==> src/rtl/audio_pkg.sv <==
// -----------------------------------------------------------------------------
// audio_pkg
// Shared definitions for the I2S receiver:
//   SAMPLE_WIDTH  width of one delivered audio sample
//   rx_state_e    receiver framing FSM states
//   sat_inc8      8-bit saturating increment used by the optional drop counter
// -----------------------------------------------------------------------------
package audio_pkg;

    localparam int SAMPLE_WIDTH = 16;

    typedef enum logic [1:0] {
        SYNC  = 2'd0,
        SHIFT = 2'd1,
        WAIT  = 2'd2
    } rx_state_e;

    function automatic logic [7:0] sat_inc8(input logic [7:0] v);
        return (v == 8'hFF) ? v : (v + 8'd1);
    endfunction

endpackage

==> src/rtl/i2s_sync.sv <==
// -----------------------------------------------------------------------------
// i2s_sync
// Two-flop synchronizer for one asynchronous input, plus an extra history flop
// for edge detection in the clk domain.
//   clk     system clock
//   reset   asynchronous active-low reset (all flops cleared)
//   d_i     asynchronous input
//   q_o     synchronized level
//   rise_o  synchronized level is 1 and was 0 in the previous clk cycle
//   edge_o  synchronized level differs from the previous clk cycle
// -----------------------------------------------------------------------------
module i2s_sync (
    input  logic clk,
    input  logic reset,
    input  logic d_i,
    output logic q_o,
    output logic rise_o,
    output logic edge_o
);

    logic meta_q;
    logic sync_q;
    logic prev_q;

    // Synchronizer chain and one-cycle history of the synchronized level.
    always_ff @(posedge clk or negedge reset) begin
        if (!reset) begin
            meta_q <= 1'b0;
            sync_q <= 1'b0;
            prev_q <= 1'b0;
        end else begin
            meta_q <= d_i;
            sync_q <= meta_q;
            prev_q <= sync_q;
        end
    end

    assign q_o    = sync_q;
    assign rise_o = sync_q & ~prev_q;
    assign edge_o = sync_q ^ prev_q;

endmodule

==> src/rtl/i2s_receiver.sv <==
// -----------------------------------------------------------------------------
// i2s_receiver
// Oversampling I2S receiver: SCLK/LRCLK/SDATA are synchronized into clk and
// sampled on detected SCLK rising edges. The first 16 bits of each slot (MSB
// first, after the I2S one-bit delay) are delivered to a one-entry
// valid/ready register per channel.
//   bits_per_slot  SCLK cycles per LRCLK half-frame (16..32); slots are framed
//                  by LRCLK changes, so bits past 16 are simply ignored
//   clk, reset     system clock, asynchronous active-low reset
//   i_sclk, i_lrclk, i_sdata   asynchronous I2S pins (lrclk 0 = left)
//   o_left_*/o_right_*         per-channel valid/ready(input)/value
//   o_overflow     one-cycle pulse per sample dropped on a full channel
//   o_drop_count   (only with I2S_RX_DROP_COUNT_EN) saturating count of
//                  overflows and short (<16-bit) slots
// -----------------------------------------------------------------------------
module i2s_receiver
    import audio_pkg::*;
#(
    parameter int unsigned bits_per_slot = 32
) (
    input  logic                    clk,
    input  logic                    reset,
    input  logic                    i_sclk,
    input  logic                    i_lrclk,
    input  logic                    i_sdata,
    output logic                    o_left_valid,
    input  logic                    o_left_ready,
    output logic [SAMPLE_WIDTH-1:0] o_left_value,
    output logic                    o_right_valid,
    input  logic                    o_right_ready,
    output logic [SAMPLE_WIDTH-1:0] o_right_value,
    output logic                    o_overflow
`ifdef I2S_RX_DROP_COUNT_EN
    ,
    output logic [7:0]              o_drop_count
`endif
);

    logic sclk_s, sclk_rise_s, sclk_edge_s;
    logic lr_s, lr_rise_s, lr_edge_s;
    logic sdata_s, sdata_rise_s, sdata_edge_s;

    i2s_sync u_sync_sclk  (.clk(clk), .reset(reset), .d_i(i_sclk),
                           .q_o(sclk_s), .rise_o(sclk_rise_s), .edge_o(sclk_edge_s));
    i2s_sync u_sync_lrclk (.clk(clk), .reset(reset), .d_i(i_lrclk),
                           .q_o(lr_s), .rise_o(lr_rise_s), .edge_o(lr_edge_s));
    i2s_sync u_sync_sdata (.clk(clk), .reset(reset), .d_i(i_sdata),
                           .q_o(sdata_s), .rise_o(sdata_rise_s), .edge_o(sdata_edge_s));

    rx_state_e                 state_q, state_d;
    logic [3:0]                cnt_q, cnt_d;
    logic [SAMPLE_WIDTH-2:0]   shift_q, shift_d;
    logic                      chan_q, chan_d;
    logic                      lr_prev_q;
    logic                      primed_q;
    logic                      left_valid_q, left_valid_d;
    logic [SAMPLE_WIDTH-1:0]   left_value_q, left_value_d;
    logic                      right_valid_q, right_valid_d;
    logic [SAMPLE_WIDTH-1:0]   right_value_q, right_value_d;
    logic                      overflow_q;
    logic                      lr_change_s, deliver_s, short_s, l_ovf_s, r_ovf_s;
    logic [SAMPLE_WIDTH-1:0]   word_s;

    // The first SCLK edge after reset only records LRCLK, so a slot already in
    // progress at reset release is never mistaken for a fresh boundary.
    assign lr_change_s = sclk_rise_s & primed_q & (lr_s != lr_prev_q);
    assign word_s      = {shift_q, sdata_s};

    // Framing FSM: the bit sampled on an edge belongs to the current slot, and
    // an LRCLK change seen on that same edge starts the next slot afterwards.
    always_comb begin
        state_d   = state_q;
        cnt_d     = cnt_q;
        shift_d   = shift_q;
        chan_d    = chan_q;
        deliver_s = 1'b0;
        short_s   = 1'b0;
        if (sclk_rise_s) begin
            case (state_q)
                SYNC: begin
                    if (lr_change_s) begin
                        chan_d  = lr_s;
                        cnt_d   = 4'd0;
                        state_d = SHIFT;
                    end else begin
                        state_d = SYNC;
                    end
                end
                SHIFT: begin
                    shift_d = {shift_q[SAMPLE_WIDTH-3:0], sdata_s};
                    cnt_d   = cnt_q + 4'd1;
                    if (cnt_q == 4'd15) begin
                        deliver_s = 1'b1;
                        state_d   = WAIT;
                    end else begin
                        state_d   = SHIFT;
                    end
                    if (lr_change_s) begin
                        short_s = (cnt_q != 4'd15);
                        chan_d  = lr_s;
                        cnt_d   = 4'd0;
                        state_d = SHIFT;
                    end else begin
                        chan_d  = chan_q;
                    end
                end
                WAIT: begin
                    if (lr_change_s) begin
                        chan_d  = lr_s;
                        cnt_d   = 4'd0;
                        state_d = SHIFT;
                    end else begin
                        state_d = WAIT;
                    end
                end
                default: begin
                    state_d = SYNC;
                    cnt_d   = 4'd0;
                end
            endcase
        end else begin
            state_d = state_q;
        end
    end

    // Left output register: a delivery onto a stalled full entry is dropped;
    // a delivery coinciding with a transfer simply replaces the entry.
    always_comb begin
        left_valid_d = left_valid_q;
        left_value_d = left_value_q;
        l_ovf_s      = 1'b0;
        if (deliver_s && !chan_q) begin
            if (left_valid_q && !o_left_ready) begin
                l_ovf_s = 1'b1;
            end else begin
                left_valid_d = 1'b1;
                left_value_d = word_s;
            end
        end else if (left_valid_q && o_left_ready) begin
            left_valid_d = 1'b0;
        end else begin
            left_valid_d = left_valid_q;
        end
    end

    // Right output register, identical handshake to the left one.
    always_comb begin
        right_valid_d = right_valid_q;
        right_value_d = right_value_q;
        r_ovf_s       = 1'b0;
        if (deliver_s && chan_q) begin
            if (right_valid_q && !o_right_ready) begin
                r_ovf_s = 1'b1;
            end else begin
                right_valid_d = 1'b1;
                right_value_d = word_s;
            end
        end else if (right_valid_q && o_right_ready) begin
            right_valid_d = 1'b0;
        end else begin
            right_valid_d = right_valid_q;
        end
    end

    // State, datapath and output registers.
    always_ff @(posedge clk or negedge reset) begin
        if (!reset) begin
            state_q       <= SYNC;
            cnt_q         <= 4'd0;
            shift_q       <= '0;
            chan_q        <= 1'b0;
            lr_prev_q     <= 1'b0;
            primed_q      <= 1'b0;
            left_valid_q  <= 1'b0;
            left_value_q  <= '0;
            right_valid_q <= 1'b0;
            right_value_q <= '0;
            overflow_q    <= 1'b0;
        end else begin
            state_q       <= state_d;
            cnt_q         <= cnt_d;
            shift_q       <= shift_d;
            chan_q        <= chan_d;
            if (sclk_rise_s) begin
                lr_prev_q <= lr_s;
                primed_q  <= 1'b1;
            end
            left_valid_q  <= left_valid_d;
            left_value_q  <= left_value_d;
            right_valid_q <= right_valid_d;
            right_value_q <= right_value_d;
            overflow_q    <= l_ovf_s | r_ovf_s;
        end
    end

`ifdef I2S_RX_DROP_COUNT_EN
    logic [7:0] drop_q;

    // Saturating count of overflowed samples and short slots.
    always_ff @(posedge clk or negedge reset) begin
        if (!reset) begin
            drop_q <= 8'd0;
        end else if (l_ovf_s || r_ovf_s || short_s) begin
            drop_q <= sat_inc8(drop_q);
        end
    end

    assign o_drop_count = drop_q;
`endif

    assign o_left_valid  = left_valid_q;
    assign o_left_value  = left_value_q;
    assign o_right_valid = right_valid_q;
    assign o_right_value = right_value_q;
    assign o_overflow    = overflow_q;

endmodule
==> config.mk <==
export PLATFORM = ihp-sg13g2
export DESIGN_NAME = i2s_receiver
export DESIGN_NICKNAME = d
export VERILOG_FILES = /design/src/rtl/audio_pkg.sv /design/src/rtl/i2s_sync.sv /design/src/rtl/i2s_receiver.sv
export SDC_FILE = /design/constraint.sdc
export NUM_CORES = 1
export LEC_CHECK = 0
export BUFFER_PORTS_ARGS = -buffer_cell sg13g2_buf_4
export CAP_MARGIN = 10
export CORE_MARGIN = 20
export CORE_UTILIZATION = 55
export DETAILED_ROUTE_END_ITERATION = 8
export GPL_ROUTABILITY_DRIVEN = 0
export PLACE_DENSITY = 0.81
export SYNTH_ARGS = -nofsm -noshare
export SYNTH_HDL_FRONTEND = slang
export SYNTH_SLANG_ARGS = --single-unit
==> constraint.sdc <==
create_clock -name clk -period 1.4 [get_ports clk]
set_input_delay 0 -clock clk [delete_from_list [all_inputs] [get_ports clk]]
set_output_delay 0 -clock clk [all_outputs]
set_load 0.02 [all_outputs]
# Word-level counts from Yosys, hierarchy flattened
# Cells that the tools add are included.
# Widths: inputs -> output; s select.
[word_totals]
inputBits = 7
word_cells = 75
output_inout_bits = 35
reg_bits = 66
[classes]
muxes = 21
add_sub_neg = 1
eq_ne = 7
bitwise = 7
n_reduce_logical = 21
[op_table]
columns = ["cell", "count"]
rows = [
  ["$mux 1", 14],
  ["$reduce_and 2->1", 6],
  ["$mux 4", 2],
  ["$pmux 4 s2", 1],
  ["$logic_and 1x1->1", 6],
  ["$mux 2", 3],
  ["$pmux 2 s3", 1],
  ["$add 4x1->4 const B", 1],
  ["$eq 4x4->1 const B", 1],
  ["$ne 2x2->1 const B", 2],
  ["$reduce_bool 2->1", 2],
  ["$and 1x1->1", 3],
  ["$logic_not 1->1", 3],
  ["$not 1->1", 3],
  ["$reduce_and 3->1", 1],
  ["$reduce_or 3->1", 1],
  ["$eq 2x1->1 const B", 1],
  ["$eq 2x2->1 const B", 1],
  ["$logic_not 2->1", 1],
  ["$ne 2x1->1 const B", 1],
  ["$reduce_or 2->1", 1],
  ["$ne 1x1->1", 1],
  ["$or 1x1->1", 1],
]

# Depth between registers and ports, before layout
# Gate-level depths: netlist of the first run.
[depth]
depth_word = 7
depth_mapped = 6
depth_no_buf = 4

# Hierarchy
# From an unflattened synthesis of the first run, not the netlist that was laid out.
[hier_totals]
hier_cells = 178
area_unflattened_um2 = 4888.0
[by_module_without_submodules]
columns = ["module", "seq_area_each_um2", "n_inst", "area_each_um2", "cells_per_inst"]
rows = [
  ["i2s_receiver", 2890.3, 1, 4376.3, 163],
  ["i2s_sync", 147.0, 3, 170.6, 5],
]

# Least setup slack after synthesis of the first run
# Ideal clock, no wire load.
[synth_timing]
kind = "reg2reg"
start = "register cnt_q[1]"
end = "register right_value_q[10] (netlist: o_right_value[10])"
path_stages_with_launch = 7
synth_period_minus_slack_ns = 1.193
t_arrival_ns = 1.071
setup_time_ns = 0.122
required_time_ns = 1.278
n_path_buf = 2
path_slack_ns = 0.207
path_cell_list = "dfrbpq_1 > nand4_1 > nor4_2 > and3_1 > buf_8 > buf_8 > mux2_1"
[synth_via]
elab_chain_cells = 6
[synth_rtl]
columns = ["element", "line", "rtl"]
rows = [
  ["start, declared", "i2s_receiver.sv:51", "logic [3:0] cnt_q, cnt_d;"],
  ["start signal, assigned", "i2s_receiver.sv:181", "cnt_q <= cnt_d;"],
  ["$eq 4x4->1", "i2s_receiver.sv:92", "if (cnt_q == 4'd15) begin"],
  ["$mux 1", "i2s_receiver.sv:92", ""],
  ["$mux 1", "i2s_receiver.sv:79", "case (state_q)"],
  ["$mux 1", "i2s_receiver.sv:78", "if (sclk_rise_s) begin"],
  ["$logic_and 1x1->1", "i2s_receiver.sv:151", "if (deliver_s && chan_q) begin"],
  ["$reduce_and 2->1 (no line)", "-", ""],
  ["end signal, assigned", "i2s_receiver.sv:191", "right_value_q <= right_value_d;"],
  ["end, declared", "i2s_receiver.sv:59", "logic [SAMPLE_WIDTH-1:0] right_value_q, right_value_d;"],
]
# Every way passes these cells.
# A chain may end at the register's enable or synchronous reset.

# Worst setup path after layout of the first run
[layout_timing]
start = "register cnt_q[1]"
end = "register right_value_q[4] (netlist: o_right_value[4])"
# Same word-level chain as after synthesis.

==> results of run 1 <==
-- final cells by class --
class	count	area share, %
clock buffers	17	6.605
clock inverters	14	1.284
inverters	2	0.1835
multi-input cells	95	22.69
flip-flops and latches	66	54.50
repair buffers	71	14.74
-- synth_stat cells (all sizes together) --
| cell type | n | area share (%) |
|---|---|---|
| a21o | 1 | 0.27 |
| a21oi | 8 | 1.5 |
| a221oi | 1 | 0.31 |
| and3 | 2 | 0.54 |
| buf | 8 | 2.5 |
| dfrbpq | 66 | 69 |
| inv | 2 | 0.23 |
| mux2 | 49 | 19 |
| nand2 | 5 | 0.77 |
| nand2b | 6 | 1.2 |
| nand3 | 1 | 0.19 |
| nand3b | 3 | 0.81 |
| nand4 | 1 | 0.23 |
| nor2 | 6 | 0.93 |
| nor2b | 3 | 0.58 |
| nor3 | 2 | 0.54 |
| nor4 | 4 | 1.2 |
| o21ai | 2 | 0.39 |
| xor2 | 1 | 0.31 |
-- layer usage --
layer / vias up / share of wire (%) / routed length (microns) / GRT usage, %
Metal1: 837 / - / - / -
Metal2: 707 / 57 / 4233 / 16.25
Metal3: 4 / 42 / 3143 / 9.274
Metal4: 0 / 0.30 / 22 / 0
Metal5: - / 0 / 0 / 0
-- what timing repair did --
item	4_1_cts	5_1_grt
hold buffers	6	0
resized for setup	0	1
setup buffers	0	0
endpoints found under the hold margin	9	0
endpoints found under the setup margin	0	9
-- power breakdown --
part           internal (mW)  total (mW)  switching (mW)
clock                  0.889        1.41           0.520
sequential              3.15        3.40           0.252
combinational          0.469       0.813           0.343
-- logic make-up (layout without fill, tap and decap cells) --
kind of cell           after synthesis  after routing  synth area share [%]
AO/OA/AOI/OAI                       12             12                 2.506
XOR/XNOR                             1              1                0.3084
buffers and inverters               10            104                 2.699
flip-flops                          66             66                 68.70
multiplexers                        49             49                 18.89
AND/OR/NAND/NOR                     33             33                 6.901
-- state kept, by name (all words and copies together), names as in the netlist --
| register | flops |
|---|---|
| u_sync_sclk.prev_q | 1 |
| chan_q | 1 |
| cnt_q | 4 |
| shift_q | 15 |
| u_sync_lrclk.meta_q | 1 |
| o_overflow | 1 |
| u_sync_sclk.meta_q | 1 |
| u_sync_sdata.q_o | 1 |
| o_left_valid | 1 |
| u_sync_lrclk.q_o | 1 |
| o_right_valid | 1 |
| state_q | 2 |
| u_sync_sdata.meta_q | 1 |
| o_right_value | 16 |
| primed_q | 1 |
| lr_prev_q | 1 |
| u_sync_sclk.q_o | 1 |
| o_left_value | 16 |
-- through the flow --
stage                     hold WS, ps  std cells  utilization [%]  area [sq um]  power, mW
after floorplan                 32.23        171                -          4707      3.840
after global routing            112.0        265            74.05          5933      5.834
after detailed placement        93.08        228            66.96          5365      4.232
after global placement          91.99        228            66.96          5365      4.178
after CTS                       124.9        265            74.03          5931      5.663
final                           137.0        265            74.05          5933      5.627
-- worst paths after layout --
check	from	to	slack, ps	cells after the start
max reg2reg	cnt_q[1]	o_right_value[4]	140	5
max in group asynchronous	reset	cnt_q[2]	660	4
min in group asynchronous	reset	o_left_value[2]	240	2
min	i_sdata	u_sync_sdata.meta_q	140	2
max	cnt_q[1]	o_right_value[4]	140	5
min reg2reg	u_sync_sclk.meta_q	u_sync_sclk.q_o	200	0
==> flow_summary.json, run 1 <==
{
  "die_footprint_sq_um": 17560,
  "mostFrequentLayoutCell": "sg13g2_dfrbpq_1",
  "clk_path_buf_depth": 2,
  "dp_hpwl_mm": 5.522,
  "synth_cell_type_count": 24,
  "syn-num-nets": 178,
  "sequential_share_of_the_synthesized_area_pct": 68.70,
  "pwr_density_cell_nw_per_um2": 948.3,
  "arrival_time_of_data_at_the_critical_path_endpoint_ps": 1470,
  "power_leakage_nw": 185.2,
  "rows": 23,
  "tapcell.inserted": 0,
  "max-vdd-ir-drop_v": 0.007192,
  "cts.clk_slew.worst_paths_ps": 30,
  "vias_in_the_first_global_route": 1660,
  "synthesis.area_per_instance_sq_um": 27.52,
  "fmax_ghz": 0.7944,
  "rsz0062_at_grt": "false",
  "via_per_inst": 5.842,
  "detailroute.via_count": 1548,
  "final_skew_ps": 2.717,
  "preCtsSetupSlack_ps": 65.50,
  "area_occupied_by_multi_input_gates_sq_um": 1346,
  "cp_num_buf_inv": 1,
  "drc": 0,
  "layout.filler_cells": 301,
  "synthesis.area_sq_um": 4707,
  "drv_fanout": 1,
  "drtPass1Iterations": 5,
  "cp_top_family": "simple AND/OR/NAND/NOR gates",
  "root_buffer": "sg13g2_buf_4",
  "crit_path_max_fanout": 7,
  "design.portCount": 42,
  "antenna-diode-count": 0,
  "tightestPinTransition_ps": 231.0,
  "cell_with_the_largest_stage_delay_on_the_worst_path": "sg13g2_dfrbpq_1",
  "time_the_final_worst_path_needs_with_i_o_delays_and_setup_ps": 1259,
  "worstHoldPathType": "input pin to flip-flop",
  "syn_to_final_growth_pct": 26.06,
  "worst_setup_path_start_kind": "flip-flop",
  "failed_checks": "fanout limit",
  "worst_path_largest_cell_delay_ps": 240,
  "core_area_sq_um": 8012,
  "cts_tree": "built",
  "yosys_warnings": 1,
  "max_cap_violations": 0,
  "starting_utilization_of_the_core_area_pct": 58.74,
  "clock_latency_on_the_worst_skew_pair_ps": 330,
  "grt_util_all_layers_pct": 6.158,
  "layout-drive-gt1-share_pct": 24.15,
  "count_of_nets_after_finishing": 260,
  "drt_iter0_markers": 64,
  "totalWireLength_mm": 7.400,
  "setup_violations": 0,
  "slew_viol_final": 0,
  "setup.worst_path.class": "flip-flop to flip-flop",
  "setup.worst_path.end_class": "flip-flop",
  "antenna_violations_before_repair": 0,
  "min_period_over_period_pct": 89.92,
  "layout_setup_ws_ps": 141.1,
  "synthesis.instances": 171,
  "tritoncts_sinks": 66,
  "crit_chain": "nand4_1 > nor4_2 > and3_1 > buf_2 > mux2_1",
  "grt_first_pass_wirelength_mm": 11.53,
  "final-seq-area_sq_um": 3233,
  "setup_total_negative_slack_ps": 0,
  "maximum_number_of_pins_on_one_net_before_global_route_repair": 17,
  "fp.dieH_microns": 132.5,
  "port_buffers": 41,
  "cts-htree-levels": 4,
  "post_drt_wl_per_cell_microns": 27.92,
  "grt_overflow_total": 0,
  "final_antenna_net_count": 0,
  "run_status": "finished, violations left",
  "ys_seq_elements": 66,
  "hold_viol": 0,
  "cts_buffer_count": 17,
  "relSlewSlack_pct": 90.79,
  "required_ps": 1610,
  "most_used_cells_in_the_layout_excluding_fill_and_tap_cells": "sg13g2_dfrbpq_1, sg13g2_mux2_1, sg13g2_buf_4",
  "die_width_microns": 132.5
}
No activity file was read; power rests on OpenSTA's default activity.
==> run 2, diff against run 1 <==
CORE_MARGIN = 35   (was 20)
==> flow_summary.json, run 2 (same netlist as run 1, synthesis figures left out) <==
{
  "via_per_inst": 6.053,
  "drc": 0,
  "dp_hpwl_mm": 6.335,
  "dr_wl_metal3_mm": 3.484,
  "fp.dieH_microns": 162.5,
  "tightestPinTransition_ps": 236.7,
  "core_area_sq_um": 8012,
  "maximum_number_of_pins_on_one_net_before_global_route_repair": 17,
  "totalWireLength_mm": 8.317,
  "setup_violations": 0,
  "preCtsSetupSlack_ps": 124.1,
  "fin_cells": 264,
  "vias_in_the_first_global_route": 1670,
  "final-seq-area_sq_um": 3233,
  "pwr_density_cell_nw_per_um2": 957.1,
  "grt_first_pass_wirelength_mm": 12.43,
  "final_antenna_net_count": 0,
  "postCtsSetupRepairBufs": 0,
  "grt_util_all_layers_pct": 4.449,
  "cts.clk_slew.worst_paths_ps": 30,
  "mostFrequentLayoutCell": "sg13g2_dfrbpq_1",
  "detailroute.via_count": 1598,
  "setup_total_negative_slack_ps": 0,
  "detail_route.wirelength.metal2_mm": 4.762,
  "worstHoldPathType": "input pin to flip-flop",
  "final_skew_ps": 3.018,
  "dr_wl_metal4_microns": 64,
  "worst_setup_path_start_kind": "flip-flop",
  "tapcell.inserted": 0,
  "port_buffers": 41,
  "max-vdd-ir-drop_v": 0.006495,
  "failed_checks": "fanout limit",
  "slew_viol_final": 0,
  "cts-htree-levels": 4,
  "design.portCount": 42,
  "fmax_ghz": 0.7721,
  "relSlewSlack_pct": 90.56,
  "layout-drive-gt1-share_pct": 24.24,
  "area_occupied_by_multi_input_gates_sq_um": 1346,
  "clock_latency_on_the_worst_skew_pair_ps": 330,
  "cts_buffer_count": 17,
  "clk_path_buf_depth": 2,
  "grt_overflow_total": 0,
  "dp_cells": 227,
  "rows": 23,
  "cts_tree": "built",
  "die_width_microns": 162.5,
  "antenna_violations_before_repair": 0,
  "run_status": "finished, violations left",
  "syn_to_final_growth_pct": 25.91,
  "antenna-diode-count": 0,
  "starting_utilization_of_the_core_area_pct": 58.74,
  "rsz0062_at_grt": "false",
  "layout.filler_cells": 306,
  "count_of_nets_after_finishing": 259,
  "min_period_over_period_pct": 92.52,
  "drt_iter0_markers": 69,
  "tritoncts_sinks": 66,
  "layout_setup_ws_ps": 104.8,
  "drv_fanout": 1,
  "drtPass1Iterations": 4,
  "time_the_final_worst_path_needs_with_i_o_delays_and_setup_ps": 1295,
  "post_drt_wl_per_cell_microns": 31.50,
  "arrival_time_of_data_at_the_critical_path_endpoint_ps": 1500,
  "power_leakage_nw": 182.7,
  "required_ps": 1610,
  "crit_path_max_fanout": 8,
  "setup.worst_path.class": "flip-flop to flip-flop",
  "most_used_cells_in_the_layout_excluding_fill_and_tap_cells": "sg13g2_dfrbpq_1, sg13g2_mux2_1, sg13g2_buf_4",
  "hold_viol": 0,
  "max_cap_violations": 0,
  "setup.worst_path.end_class": "flip-flop",
  "die_footprint_sq_um": 26410,
  "root_buffer": "sg13g2_buf_4"
}
run 2: worst max-delay path: stages (launching register included):
cell,delay (ps)
sg13g2_dfrbpq_1,240
sg13g2_nand4_1,180
sg13g2_nor4_2,200
sg13g2_nand3b_1,140
sg13g2_buf_2,170
sg13g2_buf_1,110
sg13g2_mux2_1,150
run 2: path summary, 6_finish.rpt:
kind                            slack (ps)                 end  cells after the start                 from
worst max-delay path                   100    o_left_value[11]                      6             cnt_q[1]
worst min-delay path                   140  u_sync_sclk.meta_q                      2               i_sclk
worst max register to register         100    o_left_value[11]                      6             cnt_q[1]
worst min register to register         190    u_sync_lrclk.q_o                      0  u_sync_lrclk.meta_q
max in group asynchronous              640              chan_q                      4                reset
min in group asynchronous              230       o_right_valid                      2                reset
run 2: metal layers:
layer	share of wire, %	GRT usage (%)
Metal2	57	11.55
Metal3	42	6.752
Metal5	0.060	0
Metal4	0.77	0
run 2: through the flow:
stage,utilization (%),power (mW),area [sq um],hold slack [ps]
after CTS,73.94,5.717,5924,121.8
after global routing,73.96,5.886,5926,111.2
after global placement,66.87,4.195,5358,93.00
final,73.96,5.672,5926,137.9
after floorplan,-,3.840,4707,32.23
after detailed placement,66.87,4.270,5358,92.35
run 2: area by class of cell:
class,count,share of cell area [%]
timing repair buffer,70,14.64
inverter,2,0.1837
clock inverter,14,1.286
clock buffer,17,6.614
sequential,66,54.56
multi-input combinational,95,22.72
run 2: power breakdown:
| part | switching, mW | internal, mW | total (mW) |
|---|---|---|---|
| logic | 0.365 | 0.471 | 0.837 |
| clock network | 0.530 | 0.889 | 1.42 |
| registers | 0.262 | 3.15 | 3.41 |
run 2: repair_timing:
item / in CTS / in global routing
hold buffers: 6 / 0
endpoints found under the hold margin: 7 / 0
resized for setup: 0 / 1
endpoints found under the setup margin: 0 / 1
==> run 3, diff against run 2 <==
--- a/config.mk
+++ b/config.mk
@@ -6,11 +6,12 @@
 export NUM_CORES = 1
 export LEC_CHECK = 0
+export ABC_CLOCK_PERIOD_IN_PS = 1400
 export BUFFER_PORTS_ARGS = -buffer_cell sg13g2_buf_4
 export CAP_MARGIN = 10
 export CORE_MARGIN = 35
-export CORE_UTILIZATION = 55
+export CORE_UTILIZATION = 54
 export DETAILED_ROUTE_END_ITERATION = 8
 export GPL_ROUTABILITY_DRIVEN = 0
-export PLACE_DENSITY = 0.81
+export PLACE_DENSITY = 0.79
 export SYNTH_ARGS = -nofsm -noshare
 export SYNTH_HDL_FRONTEND = slang
==> constraint.sdc (replaced) <==
create_clock -name clk -period 1.4 [get_ports clk]
set_input_delay 0.21 -clock clk [delete_from_list [all_inputs] [get_ports clk]]
set_output_delay 0.21 -clock clk [all_outputs]
set_load 0.02 [all_outputs]
==> flow_summary.json, run 3 (same netlist as run 1, synthesis figures left out) <==
{
  "setup.worst_path.end_class": "flip-flop",
  "failed_checks": "fanout limit",
  "post_drt_wl_per_cell_microns": 30.94,
  "postCtsSetupRepairBufs": 0,
  "cts_tree": "built",
  "dp_hpwl_mm": 6.140,
  "setup_total_negative_slack_ps": 0,
  "drv_fanout": 1,
  "die_footprint_sq_um": 26690,
  "port_buffers": 41,
  "drtPass1Iterations": 4,
  "run_status": "finished, violations left",
  "drt_iter0_markers": 70,
  "core_area_sq_um": 8096,
  "maximum_number_of_pins_on_one_net_before_global_route_repair": 17,
  "drc": 0,
  "power_leakage_nw": 190.1,
  "most_used_cells_in_the_layout_excluding_fill_and_tap_cells": "sg13g2_dfrbpq_1, sg13g2_mux2_1, sg13g2_buf_4",
  "antenna_violations_before_repair": 0,
  "setup.worst_path.class": "flip-flop to flip-flop",
  "cts-htree-levels": 4,
  "slew_viol_final": 0,
  "starting_utilization_of_the_core_area_pct": 58.14,
  "max_cap_violations": 0,
  "antenna-diode-count": 0,
  "clk_path_buf_depth": 2,
  "required_ps": 1610,
  "final_skew_ps": 4.276,
  "mostFrequentLayoutCell": "sg13g2_dfrbpq_1",
  "tritoncts_sinks": 66,
  "detailroute.via_count": 1595,
  "layout_setup_ws_ps": 88.32,
  "totalWireLength_mm": 8.137,
  "final_antenna_net_count": 0,
  "time_the_final_worst_path_needs_with_i_o_delays_and_setup_ps": 1312,
  "die_width_microns": 163.4,
  "rows": 23,
  "vias_in_the_first_global_route": 1720,
  "min_period_over_period_pct": 93.69,
  "via_per_inst": 6.065,
  "max-vdd-ir-drop_v": 0.009177,
  "pwr_density_cell_nw_per_um2": 955.7,
  "rsz0062_at_grt": "false",
  "preCtsSetupSlack_ps": 84.36,
  "worst_setup_path_start_kind": "flip-flop",
  "crit_path_max_fanout": 6,
  "cts_buffer_count": 17,
  "count_of_nets_after_finishing": 258,
  "fp.dieH_microns": 163.4,
  "grt_util_all_layers_pct": 4.200,
  "worstHoldPathType": "input pin to async pin",
  "layout-drive-gt1-share_pct": 24.71,
  "grt_first_pass_wirelength_mm": 12.13,
  "cts.clk_slew.worst_paths_ps": 30,
  "hold_viol": 0,
  "tightestPinTransition_ps": 231.4,
  "design.portCount": 42,
  "syn_to_final_growth_pct": 25.21,
  "root_buffer": "sg13g2_buf_4",
  "setup_violations": 0,
  "tapcell.inserted": 0,
  "grt_overflow_total": 0,
  "arrival_time_of_data_at_the_critical_path_endpoint_ps": 1520,
  "finalCoreUtilization_pct": 72.79,
  "fmax_ghz": 0.7624,
  "relSlewSlack_pct": 90.77,
  "clock_latency_on_the_worst_skew_pair_ps": 330
}
run 3: final timing paths:
check / start / end / slack (ps) / cells after the start
min in group clk: o_right_ready / o_right_valid / 110 / 3
max in group asynchronous: reset / o_right_value[12] / 870 / 3
worst max register to register: cnt_q[1] / o_left_value[0] / 90 / 5
worst min-delay path: reset / o_right_value[0] / 80 / 1
worst min register to register: u_sync_sdata.meta_q / u_sync_sdata.q_o / 190 / 0
worst max-delay path: cnt_q[1] / o_left_value[0] / 90 / 5
run 3: per-stage QoR:
step           instances  cell area [sq um]  hold WS (ps)  total power, mW
5_1_grt              263               5893         60.19            5.840
4_1_cts              263               5890         75.28            5.677
3_5_place_dp         229               5372         184.2            4.256
3_3_place_gp         229               5372         186.5            4.196
2_1_floorplan        171               4707         183.6            3.840
6_report             263               5893         81.77            5.632
run 3: area by class of cell:
class	instances	area, sq um
sequential	66	3233
fill	316	2203
multi-input combinational	95	1346
timing repair buffer	69	834.6
clock buffer	17	391.9
clock inverter	14	76.20
inverter	2	10.89
run 3: worst max-delay path, cell delays in order (launching register included):
cell,delay (ps)
sg13g2_dfrbpq_1,230
sg13g2_nand4_1,170
sg13g2_nor4_2,210
sg13g2_nand3b_1,190
sg13g2_buf_1,210
sg13g2_mux2_1,180
run 3: timing repair:
action | in CTS | in global routing
setup endpoints to repair | 0 | 11
gates resized for setup | 0 | 2
hold endpoints to repair | 3 | 0
hold buffers | 3 | 0
run 3: metal layers:
metal	up-vias	wire length [microns]	part of all wire, %	global-route usage [%]
Metal3	33	3780	46	6.978
Metal2	727	4163	51	10.14
Metal5	-	0	0	0
Metal1	835	-	-	-
Metal4	0	194	2.4	0
run 3: power by group:
part | internal (mW) | switching [mW]
Clock | 0.889 | 0.525
Sequential | 3.15 | 0.247
Combinational | 0.467 | 0.352
